`src/rtl/axis_fork_router.sv`:
```
// AXI4-Stream 1-to-M_COUNT packet router: per-packet broadcast to dest_mask or
// single-output round-robin, with one registered output slot per port.
module axis_fork_router #(
  parameter int M_COUNT    = 4,
  parameter int DATA_WIDTH = 64
) (
  input  logic                            clk,
  input  logic                            rst,
  input  logic                            fork_enable,
  input  logic [M_COUNT-1:0]              dest_mask,
  output logic                            s_axis_tready,
  input  logic [DATA_WIDTH-1:0]           s_axis_tdata,
  input  logic                            s_axis_tlast,
  input  logic                            s_axis_tvalid,
  input  logic [M_COUNT-1:0]              m_axis_tready,
  output logic [M_COUNT*DATA_WIDTH-1:0]   m_axis_tdata,
  output logic [M_COUNT-1:0]              m_axis_tlast,
  output logic [M_COUNT-1:0]              m_axis_tvalid,
  output logic                            busy,
  output logic                            pkt_drop
);

  localparam int PTR_W = (M_COUNT > 1) ? $clog2(M_COUNT) : 1;

  typedef enum logic [1:0] {IDLE, PASS, DROP} state_t;

  state_t               state_reg, state_next;
  logic [M_COUNT-1:0]   route_mask_reg, route_mask_next;
  logic [PTR_W-1:0]     rr_ptr_reg, rr_ptr_next;
  logic                 pkt_drop_reg, pkt_drop_next;

  logic [M_COUNT-1:0]    tvalid_reg;
  logic [M_COUNT-1:0]    tlast_reg;
  logic [DATA_WIDTH-1:0] tdata_reg [M_COUNT];

  logic [PTR_W-1:0]   grant_idx;
  logic               grant_found;
  logic [M_COUNT-1:0] tgt;
  logic [M_COUNT-1:0] slot_free;
  logic               accept;

  // Round-robin search: first set bit of dest_mask strictly after rr_ptr, wrapping.
  always_comb begin
    logic [PTR_W:0] idx;
    grant_idx   = '0;
    grant_found = 1'b0;
    idx         = '0;
    for (int k = 1; k <= M_COUNT; k++) begin
      idx = {1'b0, rr_ptr_reg} + (PTR_W+1)'(k);
      if (idx >= (PTR_W+1)'(M_COUNT)) idx = idx - (PTR_W+1)'(M_COUNT);
      if (!grant_found && dest_mask[idx[PTR_W-1:0]]) begin
        grant_found = 1'b1;
        grant_idx   = idx[PTR_W-1:0];
      end
    end
  end

  // State register
  always_ff @(posedge clk) begin
    if (rst) begin
      state_reg      <= IDLE;
      route_mask_reg <= '0;
      rr_ptr_reg     <= PTR_W'(M_COUNT - 1);
      pkt_drop_reg   <= 1'b0;
    end else begin
      state_reg      <= state_next;
      route_mask_reg <= route_mask_next;
      rr_ptr_reg     <= rr_ptr_next;
      pkt_drop_reg   <= pkt_drop_next;
    end
  end

  // Output / routing decode
  always_comb begin
    tgt = '0;
    case (state_reg)
      IDLE: begin
        if (fork_enable)      tgt = dest_mask;
        else if (grant_found) tgt = M_COUNT'(1) << grant_idx;
      end
      PASS:    tgt = route_mask_reg;
      default: tgt = '0;
    endcase
    slot_free     = ~tvalid_reg | m_axis_tready;
    // A beat is committed to every target together or not at all.
    s_axis_tready = !rst && (&(~tgt | slot_free));
    accept        = s_axis_tvalid && s_axis_tready;
    busy          = (state_reg != IDLE);
    pkt_drop      = pkt_drop_reg;
  end

  // Next-state logic
  always_comb begin
    state_next      = state_reg;
    route_mask_next = route_mask_reg;
    rr_ptr_next     = rr_ptr_reg;
    pkt_drop_next   = 1'b0;
    if (accept) begin
      case (state_reg)
        IDLE: begin
          if (tgt == '0) begin
            pkt_drop_next = 1'b1;
            if (!s_axis_tlast) state_next = DROP;
          end else begin
            if (!s_axis_tlast) begin
              state_next      = PASS;
              route_mask_next = tgt;
            end
            if (!fork_enable) rr_ptr_next = grant_idx;
          end
        end
        default: begin
          if (s_axis_tlast) state_next = IDLE;
        end
      endcase
    end
  end

  genvar gi;
  generate
    for (gi = 0; gi < M_COUNT; gi++) begin : g_slot
      // A reload wins over a drain, so a slot can turn over every cycle.
      always_ff @(posedge clk) begin
        if (rst) begin
          tvalid_reg[gi] <= 1'b0;
          tlast_reg[gi]  <= 1'b0;
          tdata_reg[gi]  <= '0;
        end else if (accept && tgt[gi]) begin
          tvalid_reg[gi] <= 1'b1;
          tlast_reg[gi]  <= s_axis_tlast;
          tdata_reg[gi]  <= s_axis_tdata;
        end else if (m_axis_tready[gi]) begin
          tvalid_reg[gi] <= 1'b0;
        end
      end

      assign m_axis_tdata[gi*DATA_WIDTH +: DATA_WIDTH] = tdata_reg[gi];
      assign m_axis_tlast[gi]  = tlast_reg[gi];
      assign m_axis_tvalid[gi] = tvalid_reg[gi];
    end
  endgenerate

endmodule

```
`config.mk`:
```
export PLATFORM = ihp-sg13g2
export DESIGN_NAME = axis_fork_router
export DESIGN_NICKNAME = d
export VERILOG_FILES = /design/src/rtl/axis_fork_router.sv
export SDC_FILE = /design/constraint.sdc
export NUM_CORES = 1
export LEC_CHECK = 0
export BUFFER_PORTS_ARGS = -buffer_cell sg13g2_buf_4
export CAP_MARGIN = 40
export CORE_MARGIN = 20
export CORE_UTILIZATION = 28
export CTS_CLUSTER_SIZE = 6
export DETAILED_ROUTE_END_ITERATION = 16
export GPL_ROUTABILITY_DRIVEN = 0
export GPL_TIMING_DRIVEN = 0
export PLACE_DENSITY_LB_ADDON = 0.2
export SKIP_CTS_REPAIR_TIMING = 1
export SYNTH_ARGS = -nofsm -noshare
export SYNTH_HDL_FRONTEND = slang
export SYNTH_SLANG_ARGS = --single-unit
```
`constraint.sdc`:
```
create_clock -name clk -period 3.2 [get_ports clk]
set_input_delay 0.32 -clock clk [delete_from_list [all_inputs] [get_ports clk]]
set_output_delay 0.32 -clock clk [all_outputs]
set_load 0.005 [all_outputs]
```
==> impl_summary.log, run 1 <==
[metrics] die outline area: 104000 um2
[metrics] fraction of post-synthesis cell area in the top cell type by area: 59.6%
[metrics] clock tree from TritonCTS: done
[metrics] clock-pin slew of the registers on the worst-case setup and hold paths: 0.02 ns
[metrics] Clk pwr share: 39.4%
[metrics] part of the power in combinational logic: 9.1%
[metrics] Row Count: 74
[metrics] total vias in the final route: 9062
[metrics] effective utilization at floorplan: 28.4%
[metrics] areal power density over the cells: 299 nW/um2
[metrics] TritonCTS buffer count: 55
[metrics] largest buffer count on any clock path: 3
[metrics] share of post-route cells with drive strength above 1: 25.1%
[metrics] leakage dissipation: 3.18 uW
[metrics] DP Area: 29800 um2
[metrics] post-route core utilization: 41.0%
[metrics] count of clock tree sinks: 273
[metrics] Iter 0 DRT Violations: 294
[metrics] worst endpoint required time: 3.36 ns
[metrics] setup TNS after final layout: 0 ns
[metrics] count of port buffers added during placement: 339
[metrics] max incr delay on CP: 0.35 ns
[metrics] clock insertion delay at the later pin of the skew report: 0.28 ns
[metrics] class of the tightest hold or removal check: input pin to register
[metrics] area growth from synthesis to layout: 44.5%
[metrics] origin of the critical flop-to-flop path: state_reg[0]
[metrics] detailed-router iteration count before antenna repair: 4
[metrics] Switching Power: 1670 uW
[metrics] number of max-fanout violations in the final report: 0
[metrics] largest area contributor in the netlist: dfrbpq_1
[metrics] type of the worst setup path: register to register
[metrics] area fraction in compound gates after synthesis: 3.78%
[metrics] most numerous cell in the Yosys netlist: dfrbpq_1
[metrics] largest family of logic cells by synthesized area: multiplexers
[metrics] post-synthesis sequential area ratio: 59.6%
[metrics] Synth top cells by count: dfrbpq_1, nor2b_1, mux2_1
[metrics] total gr overflow: 0
[metrics] crit path launch type: register
[metrics] Avg Inst Size Synth: 21.5 um2
[metrics] run status: finished, final reports clean
[metrics] data arrival at the endpoint of the critical path: 2.90 ns
[metrics] most prevalent standard cell on the critical path: buf_1
[metrics] switching power share of the total: 17.2%
[metrics] Inst Count DP: 1720
[metrics] dominant cells by area after synthesis: dfrbpq_1, mux2_1, nor2b_1, nand2b_1, o21ai_1
[metrics] die extent in y: 323 um
[metrics] Fmax: 365 MHz
[metrics] H-tree depth: 3
[metrics] worst slew margin relative to its limit: 78.2%
[metrics] critical path startpoint: state_reg[0]
[metrics] Layout Cell Area excl Fill: 32400 um2
[metrics] crit end category: register
[metrics] flip-flop count of the largest register, all copies and words added: 256
[metrics] horizontal die dimension: 323 um
[metrics] final worst clock skew: 0.00632 ns
[metrics] critical register-to-register path endpoint: tdata_reg[3][50]
[metrics] slowest CP cell: buf_1
[metrics] overall routed net length: 63.1 mm
[metrics] multi-input logic area: 7960 um2
[metrics] top-level port count: 344
[metrics] average wire length per cell after detail routing: 35.5 um
[metrics] Critical Path, Cell by Cell: buf_8 -> buf_1 -> or2_1 -> buf_8 -> nor2_2 -> nand4_1 -> a21oi_1 -> nor4_2 -> buf_4 -> buf_1 -> nand2_2 -> buf_8 -> buf_1 -> buf_4 -> buf_1 -> mux2_1
[metrics] Final Setup Violations: 0
[metrics] launch instance of the worst min-delay path: s_axis_tdata[24]
[metrics] distinct cell type count of the synthesized netlist: 32
[metrics] flip-flop cell with the highest count after synthesis: dfrbpq_1
[metrics] buffer type at the clock tree root: buf_16
[metrics] FILL cells: 4735
[metrics] Cell Int Power: 8020 uW
[metrics] Well-Tap Cells: 0
[metrics] number of flip-flops and latches in the synthesized netlist: 273
[metrics] Routed Antenna Nets: 0
[metrics] Synth Instances: 1042
[metrics] max-capacitance violation count: 0
[metrics] number of inserted diodes: 0
[metrics] warning count from the yosys run: 1
[metrics] final worst slack: 0.463 ns
[metrics] vias per inst: 5.10
[metrics] Sequential cell area: 13400 um2
[metrics] Overall Global Routing Usage: 7.79%
[metrics] Least-Margin Pin Slew: 0.547 ns
[metrics] area of the mapped netlist: 22400 um2
[metrics] Hold Crit Endpoint: tdata_reg[0][24]
[metrics] Final Critical Period: 2.74 ns
[metrics] non-filler cells in the finished layout: 1778
[metrics] basic-gate share of the synthesized area counting and, or, nand and nor cells: 15.5%
[metrics] cell count of the worst reg-to-reg path: 16
[metrics] core area: 79100 um2
[metrics] Worst Hold Depth: 3
[metrics] Max IR drop VDD: 4790 uV
[metrics] count of final max-slew check failures: 0
[metrics] hold violation count in the final report: 0
[metrics] HPWL after DPL: 50.7 mm
[metrics] XOR/XNOR Fraction of Synth Area: 0%
[metrics] pin count of the biggest net entering global routing: 9
[metrics] number of global-route vias before repair: 10.1k
[metrics] unrepaired setup endpoints after global routing: no
[metrics] sequential group share of total power: 51.5%
[metrics] final critical-path share of the clock period: 85.5%
[metrics] R2R Setup Slk: 0.46 ns
[metrics] share of synthesized area spent on multiplexers: 16.2%
[metrics] first-pass GRT wire length: 88.0 mm
[metrics] NumNets Final: 1854
[metrics] remaining design rule violation count: 0
[metrics] highest fanout seen on the critical path: 8
[metrics] setup slack after placement: 0.285 ns
[metrics] initial antenna violation count: 0
-- worst max-delay path by stage --
stage	end	slack [ns]	cells past startpoint
3_3_place_gp	tdata_reg[3][50]	1.21	11
3_5_place_dp	tdata_reg[3][50]	0.29	14
6_report	tdata_reg[3][50]	0.46	16
5_1_grt	tdata_reg[3][49]	0.22	16
4_1_cts	tdata_reg[3][50]	0.37	16
2_1_floorplan	tdata_reg[3][43]	1.50	12
-- cells by family (layout without fill, tap and decap cells) --
kind of cell,Yosys count,count (layout)
simple gates,392,392
mux,200,200
buf+inv,86,550
flops,273,273
other cells,1,273
compound gates,90,90
-- power groups by stage --
stage / combinational, uW / clock (uW) / sequential [uW]
final: 880 / 3820 / 4990
after global routing: 962 / 4000 / 5000
after CTS: 900 / 3860 / 4990
after detailed placement: 896 / 0 / 5020
after global placement: 864 / 0 / 5020
after floorplan: 407 / 0 / 5000
-- critical path: cells and delay by family (launching register included) --
kind / cells / cell delay (ns)
AND/OR/NAND/NOR: 5 / 0.52
buffers and inverters: 9 / 1.51
AO/OA/AOI/OAI: 1 / 0.17
multiplexers: 1 / 0.22
flip-flops: 1 / 0.18
-- per-stage QoR --
stage / total power [uW] / hold slack [ns]
4_1_cts: 9750 / 0.165
3_3_place_gp: 5880 / 0.292
5_1_grt: 9970 / 0.169
6_report: 9690 / 0.216
3_5_place_dp: 5920 / 0.295
2_1_floorplan: 5410 / 0.285
-- cell type report --
cell class                 instances  area share [%]
timing repair buffer             406            16.7
inverter                           9           0.151
clock buffer                      58            8.05
multi-input combinational        682            24.5
sequential                       273            41.2
buffer                            77            3.23
tie                              273            6.11
-- per-layer routing --
layer | vias up | global-route usage, % | wire length, um
Metal5 | - | 0 | 21
Metal3 | 50 | 14.1 | 31500
Metal4 | 2 | 0 | 206
Metal1 | 4879 | - | -
Metal2 | 4131 | 17.4 | 31300
-- layout by cell type, fill, tap and decap left out, types with 3 or more instances in the layout --
cell	netlist	final
o21ai_1	71	71
inv_1	9	9
buf_1	36	103
or2_1	6	6
tiehi	1	273
nand2b_1	75	75
nand2_1	70	70
a21oi_1	11	11
buf_8	15	16
nor2_1	8	8
nand3_1	5	5
buf_2	18	18
buf_4	3	342
nand4_1	4	4
nand3b_1	6	6
mux2_1	200	200
a21o_1	3	3
dfrbpq_1	273	273
nand2_2	3	3
nor2b_1	205	205
buf_16	5	62
and2_1	3	3
(Power assumes the default switching activity.)
==> run 2, diff against run 1 <==
--- a/config.mk
+++ b/config.mk
@@ -13,7 +13,7 @@
 export DETAILED_ROUTE_END_ITERATION = 16
 export GPL_ROUTABILITY_DRIVEN = 0
 export GPL_TIMING_DRIVEN = 0
-export PLACE_DENSITY_LB_ADDON = 0.2
+export PLACE_DENSITY = 0.5
 export SKIP_CTS_REPAIR_TIMING = 1
 export SYNTH_ARGS = -nofsm -noshare
 export SYNTH_HDL_FRONTEND = slang
==> impl_summary.log, run 2 (synthesis gave the netlist of run 1 again) <==
[metrics] run status: finished, final reports clean
[metrics] max incr delay on CP: 0.37 ns (+0.02 ns)
[metrics] pin count of the biggest net entering global routing: 9 (unchanged)
[metrics] Sequential cell area: 13400 um2 (unchanged)
[metrics] final critical-path share of the clock period: 85.0% (-0.53 points)
[metrics] unrepaired setup endpoints after global routing: no
[metrics] highest fanout seen on the critical path: 8 (unchanged)
[metrics] effective utilization at floorplan: 28.4% (unchanged)
[metrics] Well-Tap Cells: 0 (unchanged)
[metrics] overall routed net length: 63.5 mm (+0.64%)
[metrics] Fmax: 368 MHz (+0.62%)
[metrics] final worst slack: 0.480 ns (+0.0169 ns)
[metrics] final worst clock skew: 0.00962 ns (+0.00329 ns)
[metrics] slowest CP cell: buf_1
[metrics] share of post-route cells with drive strength above 1: 25.1% (unchanged)
[metrics] type of the worst setup path: register to register
[metrics] count of final max-slew check failures: 0 (unchanged)
[metrics] max-capacitance violation count: 0 (unchanged)
[metrics] clock tree from TritonCTS: done
[metrics] count of port buffers added during placement: 339 (unchanged)
[metrics] number of inserted diodes: 0 (unchanged)
[metrics] global routing Metal4 resource utilization: 0% (unchanged)
[metrics] FILL cells: 4773 (+0.80%)
[metrics] setup slack after placement: 0.321 ns (+0.0359 ns)
[metrics] highest-count cells in the layout ignoring fill and taps: buf_4, dfrbpq_1, tiehi
[metrics] first-pass GRT wire length: 88.9 mm (+1.1%)
[metrics] die outline area: 104000 um2 (unchanged)
[metrics] detailed-router iteration count before antenna repair: 6 (+2)
[metrics] Row Count: 74 (unchanged)
[metrics] global routing usage on Metal3: 14.0% (-0.12 points)
[metrics] HPWL after DPL: 51.1 mm (+0.77%)
[metrics] leakage dissipation: 3.18 uW (-0.11%)
[metrics] non-filler cells in the finished layout: 1778 (unchanged)
[metrics] total vias in the final route: 9088 (+0.29%)
[metrics] Overall Global Routing Usage: 7.91% (+0.12 points)
[metrics] number of global-route vias before repair: 10.1k (+0.24%)
[metrics] vias per inst: 5.11 (+0.29%)
[metrics] crit end category: register
[metrics] Max IR drop VDD: 5470 uV (+14%)
[metrics] Final Critical Period: 2.72 ns (-0.0169 ns)
[metrics] multi-input logic area: 7960 um2 (unchanged)
[metrics] initial antenna violation count: 0 (unchanged)
[metrics] Least-Margin Pin Slew: 0.551 ns (+0.00362 ns)
[metrics] core area: 79100 um2 (unchanged)
[metrics] clock insertion delay at the later pin of the skew report: 0.28 ns (about the same)
[metrics] largest buffer count on any clock path: 3 (unchanged)
[metrics] Iter 0 DRT Violations: 248 (-16%)
[metrics] worst endpoint required time: 3.36 ns (about the same)
[metrics] count of clock tree sinks: 273 (unchanged)
[metrics] die extent in y: 323 um (unchanged)
[metrics] Critical Path, Cell by Cell: buf_8 -> buf_1 -> or2_1 -> buf_8 -> nor2_2 -> nand4_1 -> a21oi_1 -> nor4_2 -> buf_4 -> buf_1 -> nand2_2 -> buf_8 -> buf_1 -> buf_4 -> buf_1 -> mux2_1
[metrics] area growth from synthesis to layout: 44.5% (unchanged)
[metrics] buffer type at the clock tree root: buf_16
[metrics] class of the tightest hold or removal check: input pin to register
[metrics] clock-pin slew of the registers on the worst-case setup and hold paths: 0.02 ns (about the same)
[metrics] Inst Count DP: 1720 (unchanged)
[metrics] setup TNS after final layout: 0 ns (unchanged)
[metrics] data arrival at the endpoint of the critical path: 2.88 ns (-0.02 ns)
[metrics] remaining design rule violation count: 0 (unchanged)
[metrics] worst slew margin relative to its limit: 78.0% (-0.14 points)
[metrics] flip-flop count of the largest register, all copies and words added: 256 (unchanged)
[metrics] crit path launch type: register
[metrics] areal power density over the cells: 299 nW/um2 (about the same)
[metrics] peak-usage layer in the global routing report: Metal2
[metrics] TritonCTS buffer count: 55 (unchanged)
[metrics] hold violation count in the final report: 0 (unchanged)
[metrics] top-level port count: 344 (unchanged)
[metrics] number of max-fanout violations in the final report: 0 (unchanged)
[metrics] H-tree depth: 3 (unchanged)
[metrics] NumNets Final: 1854 (unchanged)
[metrics] average wire length per cell after detail routing: 35.7 um (+0.64%)
[metrics] most common library cell in the layout ignoring fill and taps: buf_4
[metrics] total gr overflow: 0 (unchanged)
[metrics] most prevalent standard cell on the critical path: buf_1
[metrics] global-route track usage on Metal2: 18.0% (+0.69 points)
[metrics] horizontal die dimension: 323 um (unchanged)
[metrics] Routed Antenna Nets: 0 (unchanged)
[metrics] Final Setup Violations: 0 (unchanged)
-- run 2: cell counts in the layout (fill, tap and decap cells not counted) --
Identical to the previous run, type by type.
-- run 2: critical path, delay by kind of cell, from the launching register on --
| family | cells | cell delay (ns) |
|---|---|---|
| buffers and inverters | 9 | 1.49 |
| and+or+nand+nor | 5 | 0.54 |
| DFF | 1 | 0.18 |
| muxes | 1 | 0.22 |
| AOI/OAI and AO/OA | 1 | 0.17 |
-- run 2: cell type report --
class | count | share of cell area (%)
sequential | 273 | 41.2
multi-input combinational | 682 | 24.5
timing repair buffer | 406 | 16.7
clock buffer | 58 | 8.05
tie | 273 | 6.11
buffer | 77 | 3.23
inverter | 9 | 0.151
-- run 2: per-layer routing --
layer,wire length (um),vias up,part of all wire (%)
Metal1,-,4889,-
Metal2,31800,4151,50
Metal3,31200,48,49
Metal4,522,0,0.82
Metal5,0,-,0
-- run 2: path summary, 6_finish.rpt --
| kind | from | to | slack, ns | depth (start not counted) |
|---|---|---|---|---|
| max | state_reg[0] | tdata_reg[3][46] | 0.48 | 16 |
| max reg2reg | state_reg[0] | tdata_reg[3][46] | 0.48 | 16 |
| min | s_axis_tdata[31] | tdata_reg[0][31] | 0.21 | 3 |
| min reg2reg | tdata_reg[0][39] | tdata_reg[0][39] | 0.30 | 2 |
-- run 2: through the flow --
step	hold slack [ns]	instance area (um2)	power, uW	util, %
3_3_place_gp	0.291	29300	5890	37.1
3_5_place_dp	0.293	29800	5920	37.7
4_1_cts	0.157	32400	9760	41.0
5_1_grt	0.173	32400	9980	41.0
6_report	0.215	32400	9690	41.0
2_1_floorplan	0.285	24400	5410	-
-- run 2: power by group --
group | internal, uW | total (uW) | switching, uW
Clock | 2610 | 3820 | 1210
Combinational | 501 | 881 | 379
Sequential | 4910 | 4990 | 80.0
Total | 8020 | 9690 | 1670
==> run 3, diff against run 2 <==
==> constraint.sdc (replaced) <==
create_clock -name clk -period 2.7 [get_ports clk]
set_input_delay 0.27 -clock clk [delete_from_list [all_inputs] [get_ports clk]]
set_output_delay 0.27 -clock clk [all_outputs]
set_load 0.005 [all_outputs]
==> impl_summary.log, run 3 (synthesis gave the netlist of run 1 again) <==
[metrics] Overall Global Routing Usage: 7.91% (unchanged)
[metrics] overall routed net length: 63.5 mm (about the same)
[metrics] Critical Path, Cell by Cell: buf_8 -> buf_1 -> or2_1 -> buf_8 -> o21ai_1 -> a22oi_1 -> nand2b_1 -> nor4_2 -> buf_4 -> buf_1 -> nand2_2 -> buf_8 -> buf_2 -> buf_8 -> buf_1 -> mux2_1
[metrics] vias per inst: 5.11 (about the same)
[metrics] HPWL after DPL: 51.1 mm (unchanged)
[metrics] detailed-router iteration count before antenna repair: 4 (-2)
[metrics] clock insertion delay at the later pin of the skew report: 0.28 ns (about the same)
[metrics] R2R Setup Slk: 0.21 ns (-0.27 ns)
[metrics] type of the worst setup path: register to register
[metrics] top-level port count: 344 (unchanged)
[metrics] clock-pin slew of the registers on the worst-case setup and hold paths: 0.02 ns (about the same)
[metrics] NumNets Final: 1854 (unchanged)
[metrics] die outline area: 104000 um2 (unchanged)
[metrics] pin count of the biggest net entering global routing: 9 (unchanged)
[metrics] effective utilization at floorplan: 28.4% (unchanged)
[metrics] final worst clock skew: 0.00923 ns (-0.000385 ns)
[metrics] Switching Power: 1980 uW (+18%)
[metrics] crit end category: register
[metrics] leakage dissipation: 3.18 uW (about the same)
[metrics] buffer type at the clock tree root: buf_16
[metrics] overall power of the completed layout: 11500 uW (+18%)
[metrics] highest-count cells in the layout ignoring fill and taps: buf_4, dfrbpq_1, tiehi
[metrics] count of final max-slew check failures: 0 (unchanged)
[metrics] Routed Antenna Nets: 0 (unchanged)
[metrics] area growth from synthesis to layout: 44.6% (about the same)
[metrics] die extent in y: 323 um (unchanged)
[metrics] part of the power in combinational logic: 9.1% (about the same)
[metrics] unrepaired setup endpoints after global routing: no
[metrics] core area: 79100 um2 (unchanged)
[metrics] hold violation count in the final report: 0 (unchanged)
[metrics] horizontal die dimension: 323 um (unchanged)
[metrics] max incr delay on CP: 0.22 ns (-0.15 ns)
[metrics] launch instance of the worst min-delay path: s_axis_tdata[6]
[metrics] first-pass GRT wire length: 88.9 mm (unchanged)
[metrics] Max IR drop VDD: 6470 uV (+18%)
[metrics] count of clock tree sinks: 273 (unchanged)
[metrics] Cell Int Power: 9500 uW (+19%)
[metrics] flip-flop count of the largest register, all copies and words added: 256 (unchanged)
[metrics] cell count of the worst reg-to-reg path: 16 (unchanged)
[metrics] Hold Crit Endpoint: tdata_reg[0][6]
[metrics] total gr overflow: 0 (unchanged)
[metrics] remaining design rule violation count: 0 (unchanged)
[metrics] Buffers & Inverters on Critical Path: 9 (unchanged)
[metrics] max-capacitance violation count: 0 (unchanged)
[metrics] Row Count: 74 (unchanged)
[metrics] count of port buffers added during placement: 339 (unchanged)
[metrics] class of the tightest hold or removal check: input pin to register
[metrics] number of inserted diodes: 0 (unchanged)
[metrics] data arrival at the endpoint of the critical path: 2.65 ns (-0.23 ns)
[metrics] TritonCTS buffer count: 55 (unchanged)
[metrics] Iter 0 DRT Violations: 251 (+1.2%)
[metrics] worst endpoint required time: 2.86 ns (-0.50 ns)
[metrics] areal power density over the cells: 354 nW/um2 (+18%)
[metrics] crit path launch type: register
[metrics] kind of cell adding the most delay to the critical path: buffers and inverters
[metrics] H-tree depth: 3 (unchanged)
[metrics] run status: finished, final reports clean
[metrics] worst slew margin relative to its limit: 85.3% (+7.3 points)
[metrics] Clk pwr share: 39.4% (about the same)
[metrics] final critical-path share of the clock period: 92.2% (+7.2 points)
[metrics] Worst Hold Depth: 3 (unchanged)
[metrics] initial antenna violation count: 0 (unchanged)
[metrics] worst-case hold slack: 0.164 ns (-0.0503 ns)
[metrics] most common library cell in the layout ignoring fill and taps: buf_4
[metrics] critical register-to-register path endpoint: tdata_reg[1][53]
[metrics] FILL cells: 4772 (-0.021%)
[metrics] slowest CP cell: buf_1
[metrics] Final Critical Period: 2.49 ns (-0.230 ns)
[metrics] clock tree from TritonCTS: done
[metrics] Final Setup Violations: 0 (unchanged)
[metrics] highest fanout seen on the critical path: 8 (unchanged)
[metrics] most prevalent standard cell on the critical path: buf_8
[metrics] multi-input logic area: 7960 um2 (unchanged)
[metrics] average wire length per cell after detail routing: 35.7 um (about the same)
[metrics] final worst slack: 0.210 ns (-0.270 ns)
[metrics] Least-Margin Pin Slew: 0.368 ns (-0.183 ns)
[metrics] share of post-route cells with drive strength above 1: 25.4% (+0.28 points)
[metrics] setup slack after placement: -0.129 ns (-0.450 ns)
[metrics] Sequential cell area: 13400 um2 (unchanged)
[metrics] number of max-fanout violations in the final report: 0 (unchanged)
[metrics] number of global-route vias before repair: 10.1k (unchanged)
[metrics] largest buffer count on any clock path: 3 (unchanged)
[metrics] Well-Tap Cells: 0 (unchanged)
[metrics] Fmax: 402 MHz (+9.2%)
[metrics] origin of the critical flop-to-flop path: state_reg[0]
[metrics] sequential group share of total power: 51.5% (about the same)
[metrics] total vias in the final route: 9079 (-0.099%)
[metrics] switching power share of the total: 17.2% (about the same)
[run 3: changes by cell type in the layout (fill, tap and decap cells not counted)]
cell	before	now
buf_2	18	23
buf_1	103	98
[run 3: metal layers]
layer	routed length [um]	track usage, %	vias to the layer above	part of all wire [%]
Metal1	-	-	4886	-
Metal2	31900	18.0	4157	50
Metal3	31200	14.0	36	49
Metal4	411	0	0	0.65
Metal5	0	0	-	0
[run 3: worst register-to-register path, stage delays in order (launching register included)]
cell and delay, ns:
dfrbpq_1 0.18, buf_8 0.07, buf_1 0.14, or2_1 0.12
buf_8 0.09, o21ai_1 0.11, a22oi_1 0.11, nand2b_1 0.13
nor4_2 0.16, buf_4 0.13, buf_1 0.17, nand2_2 0.14
buf_8 0.11, buf_2 0.18, buf_8 0.13, buf_1 0.22
mux2_1 0.19
[run 3: metrics by stage]
step           TNS [ns]  area, um2  utilization, %  instances
6_report              0      32400            41.0       1778
3_3_place_gp          0      29300            37.1       1653
4_1_cts          -0.842      32400            41.0       1778
2_1_floorplan         0      24400               -       1314
5_1_grt               0      32400            41.0       1778
3_5_place_dp      -1.84      29800            37.7       1720
[run 3: area by class of cell]
| cell class | count | area share [%] |
|---|---|---|
| sequential | 273 | 41.2 |
| multi-input combinational | 682 | 24.5 |
| timing repair buffer | 406 | 16.7 |
| clock buffer | 58 | 8.04 |
| tie | 273 | 6.11 |
| buffer | 77 | 3.23 |
| inverter | 9 | 0.151 |
[run 3: worst max path at each step]
stage                 start          endpoint  depth (start not counted)
4_1_cts        state_reg[0]  tdata_reg[3][45]                         16
2_1_floorplan  dest_mask[3]  tdata_reg[3][43]                         12
3_5_place_dp   dest_mask[1]  tdata_reg[3][46]                         14
3_3_place_gp   dest_mask[1]  tdata_reg[3][44]                         11
5_1_grt        state_reg[0]  tdata_reg[1][58]                         16
6_report       state_reg[0]  tdata_reg[1][53]                         16
[run 3: power groups by stage]
stage / Clock (uW) / Sequential, uW / Combinational, uW
6_report: 4530 / 5910 / 1040
2_1_floorplan: 0 / 5930 / 482
3_5_place_dp: 0 / 5950 / 1060
3_3_place_gp: 0 / 5950 / 1030
5_1_grt: 4750 / 5930 / 1140
4_1_cts: 4580 / 5910 / 1070
